### config.mk
export PLATFORM = asap7
export DESIGN_NAME = alu_sequencer
export DESIGN_NICKNAME = d
export VERILOG_FILES = /design/src/rtl/mak8_pkg.sv /design/src/rtl/alu_sequencer.sv
export SDC_FILE = /design/constraint.sdc
export NUM_CORES = 1
export LEC_CHECK = 0
export BUFFER_PORTS_ARGS = -buffer_cell BUFx2_ASAP7_75t_R
export CAP_MARGIN = 20
export CORE_ASPECT_RATIO = 1.75
export CORE_MARGIN = 1
export CORE_UTILIZATION = 60
export CORNER = WC
export DETAILED_ROUTE_END_ITERATION = 7
export PLACE_DENSITY_LB_ADDON = 0.25
export SYNTH_ARGS = -nofsm -noshare
export SYNTH_HDL_FRONTEND = slang
export SYNTH_SLANG_ARGS = --single-unit
### constraint.sdc
# times in ps, capacitances in fF
create_clock -name clk -period 1018 [get_ports clk]
set_clock_uncertainty 10 [all_clocks]
set_input_delay 203.6 -clock clk [delete_from_list [all_inputs] [get_ports clk]]
set_output_delay 203.6 -clock clk [all_outputs]
set_load 5 [all_outputs]
### src/rtl/mak8_pkg.sv
// Shared MAK-8 definitions.
// Used by the ALU and by alu_sequencer:
//   alu_op_t    - ALU operation select (ADD = 0 .. SHR = 7)
//   CMD_MUL     - command code for the 8x8->16 unsigned multiply
//   CMD_SINGLE  - value of cmd_code[3] that marks a single ALU op (0_ooo)
//   seq_state_t - alu_sequencer controller states
package mak8_pkg;

    typedef enum logic [2:0] {
        OP_ADD = 3'd0,
        OP_SUB = 3'd1,
        OP_AND = 3'd2,
        OP_OR  = 3'd3,
        OP_XOR = 3'd4,
        OP_NOT = 3'd5,
        OP_SHL = 3'd6,
        OP_SHR = 3'd7
    } alu_op_t;

    localparam logic [3:0] CMD_MUL    = 4'b1000;
    localparam logic       CMD_SINGLE = 1'b0;

    typedef enum logic [1:0] {
        IDLE     = 2'd0,
        EXEC     = 2'd1,
        MUL_STEP = 2'd2,
        DONE     = 2'd3
    } seq_state_t;

endpackage

### src/rtl/alu_sequencer.sv
// alu_sequencer: multi-cycle controller between the MAK-8 execute stage and
// the shared 8-bit ALU (the ALU itself lives in the parent).
//
// Handshakes: a transfer happens on a rising clk edge where valid and ready
// are both high. The producer holds its payload stable while valid is high
// and ready is low. cmd_ready is high only in IDLE (and low during rst or
// flush); res_valid is high only in DONE.
//
// Ports:
//   clk, rst            clock, asynchronous active-high reset
//   cmd_valid/ready     command handshake; cmd_code, cmd_a, cmd_b payload
//   flush               synchronous abort of the in-flight command
//   res_valid/ready     result handshake; res_hi, res_lo, res_err payload
//   flag_z/c/n          persistent flag register
//   alu_a/b/op          drive to the shared ALU (0 outside EXEC / MUL_STEP)
//   alu_result/zero/carry/negative  ALU response
//   state_dbg           current controller state (seq_state_t encoding)
module alu_sequencer
    import mak8_pkg::*;
#(
    parameter int SUPPORT_MUL = 1
) (
    input  logic       clk,
    input  logic       rst,
    input  logic       cmd_valid,
    output logic       cmd_ready,
    input  logic [3:0] cmd_code,
    input  logic [7:0] cmd_a,
    input  logic [7:0] cmd_b,
    input  logic       flush,
    output logic       res_valid,
    input  logic       res_ready,
    output logic [7:0] res_hi,
    output logic [7:0] res_lo,
    output logic       res_err,
    output logic       flag_z,
    output logic       flag_c,
    output logic       flag_n,
    output logic [7:0] alu_a,
    output logic [7:0] alu_b,
    output logic [2:0] alu_op,
    input  logic [7:0] alu_result,
    input  logic       alu_zero,
    input  logic       alu_carry,
    input  logic       alu_negative,
    output logic [1:0] state_dbg
);

    seq_state_t state;
    seq_state_t state_next;

    logic [7:0] a_r;
    logic [7:0] b_r;
    logic [3:0] code_r;
    logic [7:0] hi;
    logic [7:0] lo;
    logic [7:0] mcand;
    logic [2:0] cnt;

    logic       accept;
    logic       cmd_is_mul;
    logic       code_is_single;
    logic       mul_last;
    logic [7:0] step_hi;
    logic [7:0] step_lo;

    // Held low while rst is asserted so nothing is offered before release.
    assign cmd_ready      = (state == IDLE) && !rst && !flush;
    assign accept         = cmd_valid && cmd_ready;
    assign cmd_is_mul     = (SUPPORT_MUL != 0) && (cmd_code == CMD_MUL);
    assign code_is_single = (code_r[3] == CMD_SINGLE);
    assign mul_last       = (cnt == 3'd7);
    assign res_valid      = (state == DONE);
    assign state_dbg      = state;

    // One shift-add step: {carry, sum} shifted right into the hi:lo pair.
    // The multiplier bits leave lo from the bottom as product bits enter
    // from the top.
    assign step_hi = {alu_carry, alu_result[7:1]};
    assign step_lo = {alu_result[0], lo[7:1]};

    always_ff @(posedge clk or posedge rst) begin
        if (rst) begin
            state <= IDLE;
        end else begin
            state <= state_next;
        end
    end

    always_comb begin
        state_next = state;
        alu_a      = 8'h00;
        alu_b      = 8'h00;
        alu_op     = OP_ADD;
        case (state)
            IDLE: begin
                if (accept) begin
                    state_next = cmd_is_mul ? MUL_STEP : EXEC;
                end
            end
            EXEC: begin
                // Reserved codes leave the ALU inputs at 0.
                if (code_is_single) begin
                    alu_op = code_r[2:0];
                    alu_a  = a_r;
                    alu_b  = b_r;
                end
                state_next = DONE;
            end
            MUL_STEP: begin
                alu_op = OP_ADD;
                alu_a  = hi;
                alu_b  = lo[0] ? mcand : 8'h00;
                if (mul_last) begin
                    state_next = DONE;
                end
            end
            DONE: begin
                if (res_ready) begin
                    state_next = IDLE;
                end
            end
            default: state_next = IDLE;
        endcase
        // flush wins over every other transition, including res_ready.
        if (flush) begin
            state_next = IDLE;
        end
    end

    // Datapath. Result and flag registers only load on the transition into
    // DONE, so a flushed command never disturbs them.
    always_ff @(posedge clk or posedge rst) begin
        if (rst) begin
            a_r     <= 8'h00;
            b_r     <= 8'h00;
            code_r  <= 4'h0;
            hi      <= 8'h00;
            lo      <= 8'h00;
            mcand   <= 8'h00;
            cnt     <= 3'd0;
            res_hi  <= 8'h00;
            res_lo  <= 8'h00;
            res_err <= 1'b0;
            flag_z  <= 1'b0;
            flag_c  <= 1'b0;
            flag_n  <= 1'b0;
        end else begin
            case (state)
                IDLE: begin
                    if (accept) begin
                        a_r    <= cmd_a;
                        b_r    <= cmd_b;
                        code_r <= cmd_code;
                        hi     <= 8'h00;
                        lo     <= cmd_b;
                        mcand  <= cmd_a;
                        cnt    <= 3'd0;
                    end
                end
                EXEC: begin
                    if (!flush) begin
                        res_hi <= 8'h00;
                        if (code_is_single) begin
                            res_lo  <= alu_result;
                            res_err <= 1'b0;
                            flag_z  <= alu_zero;
                            flag_c  <= alu_carry;
                            flag_n  <= alu_negative;
                        end else begin
                            res_lo  <= 8'h00;
                            res_err <= 1'b1;
                        end
                    end
                end
                MUL_STEP: begin
                    hi  <= step_hi;
                    lo  <= step_lo;
                    cnt <= cnt + 3'd1;
                    if (mul_last && !flush) begin
                        res_hi  <= step_hi;
                        res_lo  <= step_lo;
                        res_err <= 1'b0;
                        flag_z  <= ({step_hi, step_lo} == 16'h0000);
                        flag_c  <= (step_hi != 8'h00);
                        flag_n  <= step_hi[7];
                    end
                end
                default: ;
            endcase
        end
    end

endmodule

### asap7_excerpts/config.mk
# Excerpt of asap7/config.mk
# The design's config.mk overrides what is set with ?=.
export DONT_USE_CELLS          = *x1p*_ASAP7* *xp*_ASAP7*
export DONT_USE_CELLS          += SDF* ICG*
export PLACE_DENSITY ?= 0.60
export MIN_ROUTING_LAYER       ?= M2
export MIN_CLK_ROUTING_LAYER   ?= M4
export MAX_ROUTING_LAYER       ?= M7
### asap7_excerpts/tech.lef
# Excerpt of asap7/lef/asap7_tech_1x_201209.lef
LAYER M1
  TYPE ROUTING ;
  DIRECTION VERTICAL ;
  PITCH 0.036 ;
  WIDTH 0.018 ;
END M1
LAYER M2
  TYPE ROUTING ;
  DIRECTION HORIZONTAL ;
  WIDTH 0.018 ;
  PITCH 0.045 0.036 ;
END M2
LAYER M3
  TYPE ROUTING ;
  DIRECTION VERTICAL ;
  PITCH 0.036 ;
  WIDTH 0.018 ;
END M3
LAYER M4
  TYPE ROUTING ;
  DIRECTION HORIZONTAL ;
  PITCH 0.048 ;
  WIDTH 0.024 ;
END M4
LAYER M5
  TYPE ROUTING ;
  DIRECTION VERTICAL ;
  PITCH 0.048 ;
  WIDTH 0.024 ;
END M5
LAYER M6
  TYPE ROUTING ;
  DIRECTION HORIZONTAL ;
  PITCH 0.064 ;
  WIDTH 0.032 ;
END M6
LAYER M7
  TYPE ROUTING ;
  DIRECTION VERTICAL ;
  PITCH 0.064 ;
  WIDTH 0.032 ;
  TYPE ROUTING ;
  DIRECTION VERTICAL ;
END M7
# Excerpt of asap7/lef/asap7sc7p5t_28_R_1x_220121a.lef
SITE asap7sc7p5t
  CLASS CORE ;
  SIZE 0.054 BY 0.270 ;
END asap7sc7p5t
### asap7_excerpts/setRC.tcl
# Excerpt of asap7/setRC.tcl
# Resistance in kohm and capacitance in fF, per um of wire. Final timing uses extracted values instead.
set_layer_rc -layer M2 -resistance 4.62311E-02 -capacitance 1.84542E-01
set_layer_rc -layer M3 -resistance 3.63251E-02 -capacitance 1.53955E-01
set_layer_rc -layer M4 -resistance 2.03083E-02 -capacitance 1.89434E-01
set_layer_rc -layer M5 -resistance 1.93005E-02 -capacitance 1.71593E-01
set_layer_rc -layer M6 -resistance 1.18619E-02 -capacitance 1.76146E-01
set_layer_rc -layer M7 -resistance 1.25311E-02 -capacitance 1.47030E-01
set_wire_rc -signal -resistance 3.23151E-02 -capacitance 1.73323E-01
set_wire_rc -clock -resistance 5.13971E-02 -capacitance 1.44549E-01
### asap7_excerpts/cells.lib
/* Excerpt of the cell library that the flow read, with its values unchanged. It holds, for a
   selection of cell families, the type with the most total area after synthesis of the first run.
   It also covers part of the worst setup path after synthesis of the first run. Delay tables are
   given for some arcs of that path. Of an arc's conditions, only those that set its delay on the
   path are kept. The other tables are samples, cut to their first index points. All files have the
   units and conditions of the first. Everything else is left out. */
/* asap7/lib/NLDM/asap7sc7p5t_AO_RVT_SS_nldm_211120.lib.gz */
library (asap7sc7p5t_AO_RVT_SS_nldm_211120) {
  delay_model : table_lookup;
  capacitive_load_unit (1,ff);
  leakage_power_unit : "1pW";
  time_unit : "1ps";
  voltage_unit : "1V";
  input_threshold_pct_fall : 50;
  input_threshold_pct_rise : 50;
  nom_temperature : 100;
  nom_voltage : 0.63;
  output_threshold_pct_fall : 50;
  output_threshold_pct_rise : 50;
  slew_lower_threshold_pct_fall : 10;
  slew_lower_threshold_pct_rise : 10;
  slew_upper_threshold_pct_fall : 90;
  slew_upper_threshold_pct_rise : 90;
  operating_conditions (PVT_0P63V_100C) {
    process : 1;
    temperature : 100;
    voltage : 0.63;
  }
  cell (AO21x1_ASAP7_75t_R) {
    area : 0.08748;
    leakage_power () {
      value : 1595.57;
    }
    pin (Y) {
      direction : output;
      function : "(A1 * A2) + (B)";
      max_capacitance : 46.08;
    }
    pin (A1) {
      direction : input;
      capacitance : 0.514506;
    }
    pin (A2) {
      direction : input;
      capacitance : 0.528252;
    }
    pin (B) {
      direction : input;
      capacitance : 0.529141;
    }
  }
}
/* asap7/lib/NLDM/asap7sc7p5t_INVBUF_RVT_SS_nldm_220122.lib.gz */
library (asap7sc7p5t_INVBUF_RVT_SS_nldm_211120) {
  lu_table_template (delay_template_7x7_x1) {
    variable_1 : input_net_transition;
    variable_2 : total_output_net_capacitance;
  }
  cell (BUFx2_ASAP7_75t_R) {
    area : 0.0729;
    pin (Y) {
      direction : output;
      function : "A";
      max_capacitance : 92.16;
      timing () {
        related_pin : "A";
        timing_sense : positive_unate;
        timing_type : combinational;
        cell_fall (delay_template_7x7_x1) {
          index_1 ("5, 10, 20, 40, 80, 160, 320");
          index_2 ("1.44, 2.88, 5.76, 11.52, 23.04, 46.08, 92.16");
          values ( \
            "27.6902, 32.3373, 40.2369, 54.6986, 82.7959, 138.678, 250.223", \
            "29.3422, 33.9744, 41.8852, 56.3616, 84.4575, 140.361, 251.908", \
            "32.9584, 37.607, 45.5072, 60.0092, 88.1342, 144.035, 255.588", \
            "39.9892, 44.6455, 52.5143, 66.8659, 94.9252, 150.788, 262.339", \
            "51.0861, 56.051, 64.2226, 78.8034, 106.827, 162.144, 273.686", \
            "65.5947, 71.0918, 79.6918, 94.6481, 122.853, 178.479, 288.892", \
            "84.2326, 90.3932, 99.7744, 115.247, 143.56, 199.475, 310.949" \
          );
        }
      }
    }
    pin (A) {
      direction : input;
      capacitance : 0.5065;
    }
  }
  cell (INVx1_ASAP7_75t_R) {
    area : 0.04374;
    leakage_power () {
      value : 707.158;
    }
    pin (Y) {
      direction : output;
      function : "!A";
      max_capacitance : 46.08;
    }
    pin (A) {
      direction : input;
      capacitance : 0.578766;
    }
  }
}
/* asap7/lib/NLDM/asap7sc7p5t_OA_RVT_SS_nldm_211120.lib.gz */
library (asap7sc7p5t_OA_RVT_SS_nldm_211120) {
  lu_table_template (delay_template_7x7_x1) {
    variable_1 : input_net_transition;
    variable_2 : total_output_net_capacitance;
  }
  cell (OA21x2_ASAP7_75t_R) {
    area : 0.10206;
    leakage_power () {
      value : 2495.68;
    }
    pin (Y) {
      direction : output;
      function : "(A1 * B) + (A2 * B)";
      max_capacitance : 92.16;
    }
    pin (A1) {
      direction : input;
      capacitance : 0.513005;
    }
    pin (A2) {
      direction : input;
      capacitance : 0.542924;
    }
    pin (B) {
      direction : input;
      capacitance : 0.531608;
    }
  }
  cell (OAI22x1_ASAP7_75t_R) {
    area : 0.1458;
    pin (Y) {
      direction : output;
      function : "(!A1 * !A2) + (!B1 * !B2)";
      max_capacitance : 46.08;
      timing () {
        related_pin : "A2";
        timing_sense : negative_unate;
        timing_type : combinational;
        when : "(!A1 * B1 * !B2)";
        cell_rise (delay_template_7x7_x1) {
          index_1 ("5, 10, 20, 40, 80, 160, 320");
          index_2 ("0.72, 1.44, 2.88, 5.76, 11.52, 23.04, 46.08");
          values ( \
            "15.5717, 20.4831, 29.9923, 48.48, 84.9692, 157.787, 303.349", \
            "16.8173, 21.7724, 31.322, 49.8663, 86.4062, 159.251, 304.834", \
            "19.7373, 24.5954, 34.2334, 52.8606, 89.3982, 162.234, 307.779", \
            "24.9835, 30.7957, 40.4814, 58.7837, 95.6056, 168.458, 314.483", \
            "31.8935, 39.5058, 51.9166, 72.0764, 108.483, 181.188, 326.338", \
            "41.1291, 50.7767, 67.3139, 93.6715, 134.871, 207.558, 352.665", \
            "53.1043, 65.6763, 86.8784, 121.826, 176.064, 259.556, 403.354" \
          );
        }
      }
    }
    pin (A1) {
      direction : input;
      capacitance : 0.986373;
    }
    pin (A2) {
      direction : input;
      capacitance : 1.12479;
    }
    pin (B1) {
      direction : input;
      capacitance : 0.900174;
    }
    pin (B2) {
      direction : input;
      capacitance : 1.03847;
    }
  }
}
/* asap7/lib/NLDM/asap7sc7p5t_SEQ_RVT_SS_nldm_220123.lib */
library (asap7sc7p5t_SEQ_RVT_SS_nldm_220123) {
  power_lut_template (passive_power_template_7x1) {
    variable_1 : input_transition_time;
  }
  cell (DFFASRHQNx1_ASAP7_75t_R) {
    area : 0.37908;
    leakage_power () {
      value : 4004.39;
    }
    pin (QN) {
      direction : output;
      function : "IQN";
      max_capacitance : 46.08;
    }
    pin (CLK) {
      direction : input;
      capacitance : 0.433982;
      internal_power () {
        when : "(!D * !RESETN * !SETN * !QN)";
        rise_power (passive_power_template_7x1) {
          index_1 ("5, 10");
          values ( \
            "0.212268, 0.210696" \
          );
        }
      }
    }
    pin (D) {
      direction : input;
      capacitance : 0.527811;
    }
    pin (RESETN) {
      direction : input;
      capacitance : 0.704025;
    }
    pin (SETN) {
      direction : input;
      capacitance : 1.02641;
    }
    ff (IQN,IQNN) {
      clear : "!SETN";
      clocked_on : "CLK";
      next_state : "!D";
      preset : "!RESETN";
    }
  }
}
/* asap7/lib/NLDM/asap7sc7p5t_SIMPLE_RVT_SS_nldm_211120.lib.gz */
library (asap7sc7p5t_SIMPLE_RVT_SS_nldm_211120) {
  cell (NAND2x1_ASAP7_75t_R) {
    area : 0.08748;
    leakage_power () {
      value : 1019.9;
    }
    pin (Y) {
      direction : output;
      function : "(!A) + (!B)";
      max_capacitance : 46.08;
    }
    pin (A) {
      direction : input;
      capacitance : 0.924899;
    }
    pin (B) {
      direction : input;
      capacitance : 0.924444;
    }
  }
}
---- Cells and area after synthesis of the first run, for the excerpt's cell types ----
instances and area
  cell              number  area (sq um)
  DFFASRHQNx1       61      23.124
  OA21x2            42      4.287
  NAND2x1           48      4.199
  OAI22x1           17      2.479
  INVx1             43      1.881
  AO21x1            19      1.662
  BUFx2             16      1.166
  other types (18)  78      8.063
  all cells         324     46.860

---- Slew, load and delay along the worst setup path after synthesis of the first run ----
No wires, ideal clock.
start of the path
  kind .................................... register to output
  launch clock arrival .................... 0.0 ps
arcs
  cell         arc        edges         slew at the input (ps)  fanout  load (fF)  cell delay (ps)
  DFFASRHQNx1  CLK to QN  rise to rise  0.0                     3       3.53       100.2
  BUFx6f       A to Y     rise to rise  70.9                    10      7.51       45.8
  INVx2        A to Y     rise to fall  25.8                    3       1.94       15.5
  OR3x1        C to Y     fall to fall  15.7                    2       1.03       47.8
  BUFx2        A to Y     fall to fall  22.0                    10      8.89       54.1
  BUFx3        A to Y     fall to fall  50.6                    10      10.72      57.7
  OAI22x1      A2 to Y    fall to rise  42.8                    1       5.00       54.9
end of the path
  data arrival time ....................... 376.0 ps
  data required time ...................... 804.4 ps
  setup slack ............................. 428.4 ps

==> results of run 1 <==
-- layout make-up --
class / count / area (um^2)
repair buffers: 83 / 6.05
tie cells: 61 / 2.67
well taps: 86 / 2.51
inverters: 45 / 2.03
fillers: 418 / 19.7
multi-input cells: 191 / 19.3
clock buffers: 15 / 1.72
flip-flops and latches: 61 / 23.1
-- synth_stat cells --
| cell | n |
|---|---|
| AND2x2 | 3 |
| AOI22x1 | 1 |
| AOI21x1 | 9 |
| OA21x2 | 42 |
| NAND2x2 | 1 |
| OR3x1 | 4 |
| BUFx3 | 6 |
| OA211x2 | 7 |
| NOR2x1 | 9 |
| OAI22x1 | 17 |
| AO21x1 | 19 |
| AND3x1 | 14 |
| OR4x1 | 6 |
| BUFx6f | 3 |
| BUFx2 | 16 |
| AO22x2 | 1 |
| TIEHIx1 | 1 |
| NAND2x1 | 48 |
| OR5x1 | 2 |
| INVx1 | 43 |
| AO32x1 | 7 |
| OR2x2 | 1 |
| BUFx12f | 1 |
| DFFASRHQNx1 | 61 |
| INVx2 | 2 |
-- routing by layer --
layer  global-route usage (%)  vias up  wire [um]
M1                          -     1276          -
M2                       20.4     1842        310
M3                       21.0      230        506
M4                       2.92       50         90
M5                       5.81        0         54
M6                          0        0          0
M7                          0        -          0
-- cells by family after synthesis --
| kind of cell | Yosys count | synth area share (%) |
|---|---|---|
| flops | 61 | 49.3 |
| buf+inv | 71 | 9.37 |
| compound gates | 103 | 24.3 |
| other cells | 1 | 0.0933 |
| simple gates | 88 | 16.9 |
-- per-stage QoR --
step / utilization [%] / std cells / hold slack (ps)
3_3_place_gp: 72.2 / 527 / 73.3
4_1_cts: 74.5 / 542 / 73.0
3_5_place_dp: 72.2 / 527 / 73.2
6_report: 74.5 / 542 / 72.6
2_1_floorplan: - / 384 / 69.9
5_1_grt: 74.5 / 542 / 77.3
-- power by group through the flow --
stage | combinational (mW) | clock, mW | sequential, mW
3_3_place_gp | 0.0828 | 0 | 0.0955
6_report | 0.0838 | 0.0418 | 0.0948
3_5_place_dp | 0.0837 | 0 | 0.0958
2_1_floorplan | 0.0694 | 0 | 0.0928
4_1_cts | 0.0839 | 0.0419 | 0.0947
5_1_grt | 0.0876 | 0.0439 | 0.0959
-- how the worst max path moves through the flow --
stage	from	endpoint	slack, ps	depth (start not counted)
finish	state_dbg[1]	alu_a[3]	210	5
global route	state_dbg[1]	alu_a[0]	191	5
CTS	state_dbg[1]	alu_b[7]	215	5
detailed placement	state_dbg[1]	alu_b[7]	316	5
global placement	state_dbg[1]	alu_a[3]	325	5
floorplan	state_dbg[1]	alu_b[0]	428	6
-- worst max-delay path: stages (launching register included) --
cell and delay (ps):
DFFASRHQNx1 162, INVx2 94, OR3x1 51, BUFx2 96
OAI22x1 38, BUFx2 54
-- registers in the layout, summed over array words and instances (netlist names) --
register,flops
res_lo,8
b_r,8
flag_c,1
res_err,1
code_r,4
state_dbg,2
cnt,3
lo,8
hi,8
res_hi,8
flag_n,1
flag_z,1
mcand,8
==> impl_metrics.yaml, run 1 <==
outcome:
  status: "finished clean"
synthesis:
  postSynthAreaPerCell_um2: 0.145
  syn_inst: 324
  synth_area_leaders: "DFFASRHQNx1 49%, OA21x2 9.1%, NAND2x1 9.0%"
  yosysWarnings: 1
  netlist_area_um2: 46.9
  synth_seq_area_share_pct: 49.3
  synth_cell_type_count: 25
  ys_seq_elements: 61
  synth_largest_area_cell: "DFFASRHQNx1"
  synth_top_area_share_pct: 49.3
sta:
  clock.fmax_mhz: 1240
  finalCritPeriodShare_pct: 79.4
  max_slew_margin_pct: 24.3
  fin_ws_ps: 210
  rsz0062_at_grt: "false"
  hold_viol: 0
  fin_crit_ps: 808
  tns_ps: 0
  final_max_slew_viol_count: 0
  worst_pin_slew_ps: 242
  setup_viol: 0
worst_hold_path:
  hp-class: "flop to flop"
  hold_depth: 1
  hold_end: "lo[0]"
  hp-start: "lo[0]"
detailed_routing:
  dr.pass1.iters: 3
  antenna_left: 0
  via_per_inst: 6.27
  wl_per_cell_um: 1.77
  wirelength_um: 962
  drc: 0
  vias: 3398
  drt_iter0_markers: 71
place:
  placement.io_buffers: 78
  postPlaceCellArea_um2: 55.7
  dp_hpwl_um: 741
  gp_congestion: 0.563
  dp_slack_ps: 316
critical_path:
  cp.required_ps: 804
  r2r_end: "res_lo[5]"
  criticalPathCategory: "flop to output port"
  r2r_slack_ps: 332
  r2r_cells: 6
  worst_setup_path_start_kind: "flop"
  r2r-start: "state_dbg[1]"
  crit_fanout: 21
  cp.arrival_ps: 595
  cp-end-kind: "output port"
finish:
  layout-drive-gt1-share_pct: 34.4
  finalInstanceArea_um2: 57.4
  antenna_cells: 0
  layout_commonest_cell: "BUFx2"
  layout_common_cells: "86 x BUFx2, 61 x DFFASRHQNx1, 61 x TIEHIx1, 48 x NAND2x1"
  syn2layout_area_growth_pct: 22.5
  nets: 488
grt:
  grt_pass1_vias: 3130
  grt_pass1_wl_um: 1520
  grt_usage_pct: 10.2
  grt_max_degree: 36
  grt-ovfl-total: 0
floorplan:
  initial_core_util_pct: 60.8
  dieArea_um2: 119
  ios: 79
  die_y_um: 13.7
  die_w_um: 8.68
  core_um2: 77.1
  rows: 43
power_and_ir_drop:
  p_int_mw: 0.139
  switching_share_pct: 36.6
  leakage_nw: 522
  clkPwrFrac_pct: 19.0
  power_density_nw_per_um2: 3840
  pwr-share-comb_pct: 38.0
  irDropWorstVdd_mv: 1.60
  pwr-share-seq_pct: 43.0
  power_switching_mw: 0.0807
  p_total_mw: 0.220
clock_tree:
  clock_latency_ps: 89
  htreeDepth: 3
  clk_pin_slew_worst_paths_ps: 29
  post-cts-setup-buffers: 0
  cts_buffers: 9
  cts_tree: "built"
  clock_sinks: 61
  cts_buffer_depth: 2
  cts_resized: 0
  holdBufCountCts: 0
  cts-root-buf: "BUFx4"
flow_run:
  drv_cap: 0
No activity file was read; power rests on OpenSTA's default activity.
==> run 2, diff against run 1 <==
- CORE_UTILIZATION: 60 -> 55
- clock period: 1018 -> 820 ps (I/O delays scaled with it)
==> run 2 against run 1 <==
Against the previous run: sequential cell count did not move; sequential power rose by 23%; critical path type unchanged; sequential share of layout area fell by 0.20 points; critical endpoint is now alu_b[7]; combinational power rose by 25%; routed wire length fell by 0.42%; die area rose by 7.4%; hold slack improved by 2.2 ps; critical path depth did not move.
==> impl_metrics.yaml, run 2 (synthesized netlist as in run 1, its figures left out) <==
place:
  dp_slack_ps: 229
  dp_hpwl_um: 753
  gp_congestion: 0.584
  placement.io_buffers: 78
sta:
  max_slew_margin_pct: 17.0
  clock.fmax_mhz: 1440
  fin_ws_ps: 127
  worst_pin_slew_ps: 266
  setup_viol: 0
  hold_viol: 0
  fin_hold_ws_ps: 74.8
  rsz0062_at_grt: "false"
  final_max_slew_viol_count: 0
  tns_ps: 0
  fin_crit_ps: 693
  finalCritPeriodShare_pct: 84.5
detailed_routing:
  dr.pass1.iters: 4
  m3RoutedLength_um: 513
  via_per_inst: 6.25
  drc: 0
  vias: 3418
  wl_per_cell_um: 1.75
  drt_iter0_markers: 79
  route.m4.wl_um: 92
  antenna_left: 0
  wirelength_um: 958
  m2Wirelength_um: 299
outcome:
  status: "finished clean"
power_and_ir_drop:
  leakage_nw: 526
  p_total_mw: 0.275
  power_density_nw_per_um2: 4760
  irDropWorstVdd_mv: 1.03
critical_path:
  r2r_cells: 6
  crit_chain: "BUFx2, INVx2, OR3x1, OAI22x1, BUFx2"
  cpMaxStageDelayCell: "OR3x1"
  critPathTopFamily: "buffers and inverters"
  crit_fanout: 24
  criticalPathCategory: "flop to output port"
  path_common_cell: "BUFx2"
  cp.required_ps: 646
  worst_setup_path_start_kind: "flop"
  cp.arrival_ps: 519
  critical_path_buf_inv_count: 3
  cp-end-kind: "output port"
  cp_slowest_stage_delay_ps: 99
  worstSetupPathDepth: 5
finish:
  antenna_cells: 0
  layout-drive-gt1-share_pct: 34.9
  layout_commonest_cell: "BUFx2"
  final_util_pct: 70.3
  layout_common_cells: "87 x BUFx2, 61 x DFFASRHQNx1, 61 x TIEHIx1, 48 x NAND2x1"
  nets: 490
  syn2layout_area_growth_pct: 23.1
grt:
  grt_pass1_vias: 3260
  grt_pass1_wl_um: 1560
  grt_usage_pct: 10.0
  grt-ovfl-total: 0
  grt_max_degree: 42
clock_tree:
  clk_pin_slew_worst_paths_ps: 30
  post-cts-setup-buffers: 0
  clock_sinks: 61
  htreeDepth: 3
  cts_buffer_depth: 2
  clock_latency_ps: 89
  cts_resized: 0
  cts-root-buf: "BUFx4"
  cts_buffers: 9
  cts_tree: "built"
  holdBufCountCts: 0
floorplan:
  initial_core_util_pct: 57.1
  core_um2: 82.1
  dieArea_um2: 128
  die_w_um: 8.98
  die_y_um: 14.2
  ios: 79
  rows: 44
worst_hold_path:
  hold_depth: 1
  hp-class: "flop to flop"
flow_run:
  drv_cap: 0
[run 2: cell types whose count changed in the layout (fill, tap and decap cells not counted)]
cell,before,now
BUFx2,86,87
INVx3,1,2
INVx4,0,1
[run 2: final cells by class]
class                      instances  area (um^2)
clock inverter                     2        0.160
fill                             456         24.4
sequential                        61         23.1
tap                               88         2.57
inverter                          45         2.03
timing repair buffer              85         6.20
clock buffer                      14         1.65
tie                               61         2.67
multi-input combinational        191         19.3
[run 2: through the flow]
stage          instances  area (um^2)
6_report             547         57.7
5_1_grt              547         57.7
4_1_cts              547         57.7
3_5_place_dp         531         55.9
3_3_place_gp         531         55.9
2_1_floorplan        384         49.5
[run 2: worst reg2reg max path: stages (launching register included)]
cell and delay (ps):
DFFASRHQNx1 101, INVx2 62, NAND2x1 86, BUFx2 85, OR3x1 55, OR5x1 81, AOI22x1 25
[run 2: routing by layer]
layer  track usage (%)  share of wire, %
M7                   0                 0
M6                   0                 0
M4                3.50               9.6
M5                4.76               5.4
M3                21.3                54
M2                19.3                31
[run 2: path summary, 6_finish.rpt]
check | end | startpoint | slack, ps
worst max register to register | flag_z | state_dbg[1] | 282
worst max-delay path | alu_b[7] | state_dbg[0] | 127
worst min-delay path | flag_z | flag_z | 75
min in group asynchronous | state_dbg[1] | rst | 110
worst min register to register | flag_z | flag_z | 75
max in group asynchronous | lo[6] | rst | 507
[run 2: power by group]
group          internal [mW]  total [mW]  switching, mW  leakage, nW
Clock                 0.0292      0.0532         0.0240         31.0
Combinational         0.0474       0.105         0.0571          339
Sequential            0.0962       0.117         0.0205          156
Total                  0.173       0.275          0.102          526
==> run 3, diff against run 2 <==
- ABC_AREA: default -> 1
- CORE_UTILIZATION: 55 -> 56
- clock period: 820 -> 689 ps (I/O delays scaled with it)
==> run 3 against run 2 <==
Against the previous run: routed wire length up 13%; synthesized area grew 11%; via count up 8.6%.
==> impl_metrics.yaml, run 3 <==
floorplan:
  ios: 79
  rows: 46
  initial_core_util_pct: 57.8
  core_um2: 89.9
  die_y_um: 14.7
  die_w_um: 9.28
  dieArea_um2: 137
finish:
  layout_common_cells: "84 x BUFx2, 69 x INVx1, 61 x DFFASRHQNx1, 61 x TIEHIx1, 46 x NOR2x1"
  antenna_cells: 0
  nets: 548
  syn2layout_area_growth_pct: 18.5
  layout_commonest_cell: "BUFx2"
  layout.cells.non_filler: 604
  fillers: 545
  layout-drive-gt1-share_pct: 23.6
clock_tree:
  holdBufCountCts: 0
  post-cts-setup-buffers: 0
  cts_buffers: 9
  cts_tree: "built"
  clk_pin_slew_worst_paths_ps: 28
  clock_latency_ps: 87
  cts_resized: 0
  cts_buffer_depth: 2
  cts-root-buf: "BUFx4"
  clock_sinks: 61
  htreeDepth: 3
detailed_routing:
  dr.pass1.iters: 3
  drc: 0
  antenna_left: 0
  wirelength_um: 1090
  vias: 3713
  drt_iter0_markers: 61
  via_per_inst: 6.15
  wl_per_cell_um: 1.80
synthesis:
  yosysMostFrequentCell: "INVx1"
  ys_seq_elements: 61
  netlist_area_um2: 52.0
  synth_largest_area_cell: "DFFASRHQNx1"
  synth_cell_type_count: 28
  async_flop_share_pct: 100
  syn_inst: 391
  postSynthAreaPerCell_um2: 0.133
  synth_top_area_share_pct: 44.5
  yosysWarnings: 1
  synth_seq_area_share_pct: 44.5
  synth_flop_cell: "DFFASRHQNx1"
  synth_common_cells: "70 x INVx1, 61 x DFFASRHQNx1, 46 x NOR2x1, 40 x NAND2x1, 39 x AO21x1"
  synth_area_leaders: "DFFASRHQNx1 45%, NOR2x1 7.7%, NAND2x1 6.7%"
flow_run:
  drv_cap: 0
critical_path:
  r2r_slack_ps: 130
  worst_setup_path_start_kind: "flop"
  cp-end-kind: "output port"
  criticalPathCategory: "flop to output port"
  crit_fanout: 17
  cp.required_ps: 541
  cp.arrival_ps: 506
power_and_ir_drop:
  p_int_mw: 0.250
  switching_share_pct: 47.2
  pwr-share-comb_pct: 56.0
  power_density_nw_per_um2: 7720
  leakage_nw: 540
  irDropWorstVdd_mv: 1.70
  clkPwrFrac_pct: 10.3
  power_switching_mw: 0.225
  pwr-share-seq_pct: 33.7
  p_total_mw: 0.476
sta:
  worst_pin_slew_ps: 223
  rsz0062_at_grt: "false"
  max_slew_margin_pct: 30.4
  tns_ps: 0
  hold_viol: 0
  fin_hold_ws_ps: 70.3
  fin_crit_ps: 654
  final_max_slew_viol_count: 0
  clock.fmax_mhz: 1530
  fin_ws_ps: 34.8
  finalCritPeriodShare_pct: 94.9
  setup_viol: 0
outcome:
  status: "finished clean"
worst_hold_path:
  hp-class: "input pin to flop"
grt:
  grt_max_degree: 50
  grt_pass1_wl_um: 1720
  grt_pass1_vias: 3538
  grt_usage_pct: 10.0
  grt-ovfl-total: 0
place:
  dp_slack_ps: 135
  placement.io_buffers: 78
  gp_congestion: 0.550
  dp.cells: 593
  dp_hpwl_um: 854
-- run 3: cell types whose count changed after synthesis, sizes merged, moves of 7 or more --
| cell | before | now |
|---|---|---|
| NOR2 | 9 | 48 |
| AO32 | 7 | 16 |
| BUF | 26 | 34 |
| AOI22 | 1 | 8 |
| OA211 | 7 | 0 |
| AO21 | 19 | 39 |
| INV | 45 | 76 |
| OAI21 | 0 | 25 |
| OAI22 | 17 | 0 |
| OA21 | 42 | 8 |
| AND3 | 14 | 4 |
-- run 3: final cells by class --
cell class | instances | area [um^2] | share of cell area, %
Inverter | 76 | 3.50 | 5.68
Multi-Input combinational cell | 219 | 22.3 | 36.2
Timing Repair Buffer | 84 | 6.14 | 9.97
Tap cell | 92 | 2.68 | 4.36
Clock buffer | 11 | 1.17 | 1.89
Tie cell | 61 | 2.67 | 4.33
Sequential cell | 61 | 23.1 | 37.6
-- run 3: critical path, stage by stage, from the launching register on --
cell	delay, ps
DFFASRHQNx1	155
INVx4	35
AND3x1	98
INVx1	59
NOR2x1	22
BUFx2	46
-- run 3: kinds of logic (layout without fill, tap and decap cells) --
group / count (synthesis) / count (layout) / share of synthesized area (%)
DFF: 61 / 61 / 44.5
and+or+nand+nor: 109 / 109 / 20.0
other: 1 / 61 / 0.0842
xor gates and xnor gates: 1 / 1 / 0.309
AOI/OAI and AO/OA: 109 / 109 / 22.6
buffers and inverters: 110 / 171 / 12.5
-- run 3: worst paths after layout --
path / start / end / depth (start not counted)
worst max register to register: state_dbg[1] / res_lo[5] / 6
worst max-delay path: state_dbg[0] / alu_op[1] / 5
max in group asynchronous: rst / code_r[2] / 3
worst min register to register: flag_c / flag_c / 3
min in group asynchronous: rst / hi[1] / 2
worst min-delay path: cmd_a[7] / mcand[7] / 2
-- run 3: power by group through the flow --
stage / Sequential [mW] / Clock [mW] / Combinational (mW)
2_1_floorplan: 0.155 / 0 / 0.239
3_3_place_gp: 0.161 / 0 / 0.263
3_5_place_dp: 0.162 / 0 / 0.266
4_1_cts: 0.160 / 0.0492 / 0.267
5_1_grt: 0.162 / 0.0516 / 0.279
6_report: 0.160 / 0.0490 / 0.266
-- run 3: stage by stage --
stage / utilization [%] / instance area (um^2)
2_1_floorplan: - / 54.6
3_3_place_gp: 67.2 / 60.4
3_5_place_dp: 67.2 / 60.4
4_1_cts: 68.5 / 61.6
5_1_grt: 68.5 / 61.6
6_report: 68.5 / 61.6
-- run 3: per-layer routing --
layer  vias to the layer above  routed length (um)  global-route usage, %
M7                           -                   0                      0
M6                           0                   0                      0
M5                           0                  46                   3.31
M4                          46                  96                   3.24
M3                         238                 584                   22.2
M2                        2022                 357                   19.9
M1                        1407                   -                      -
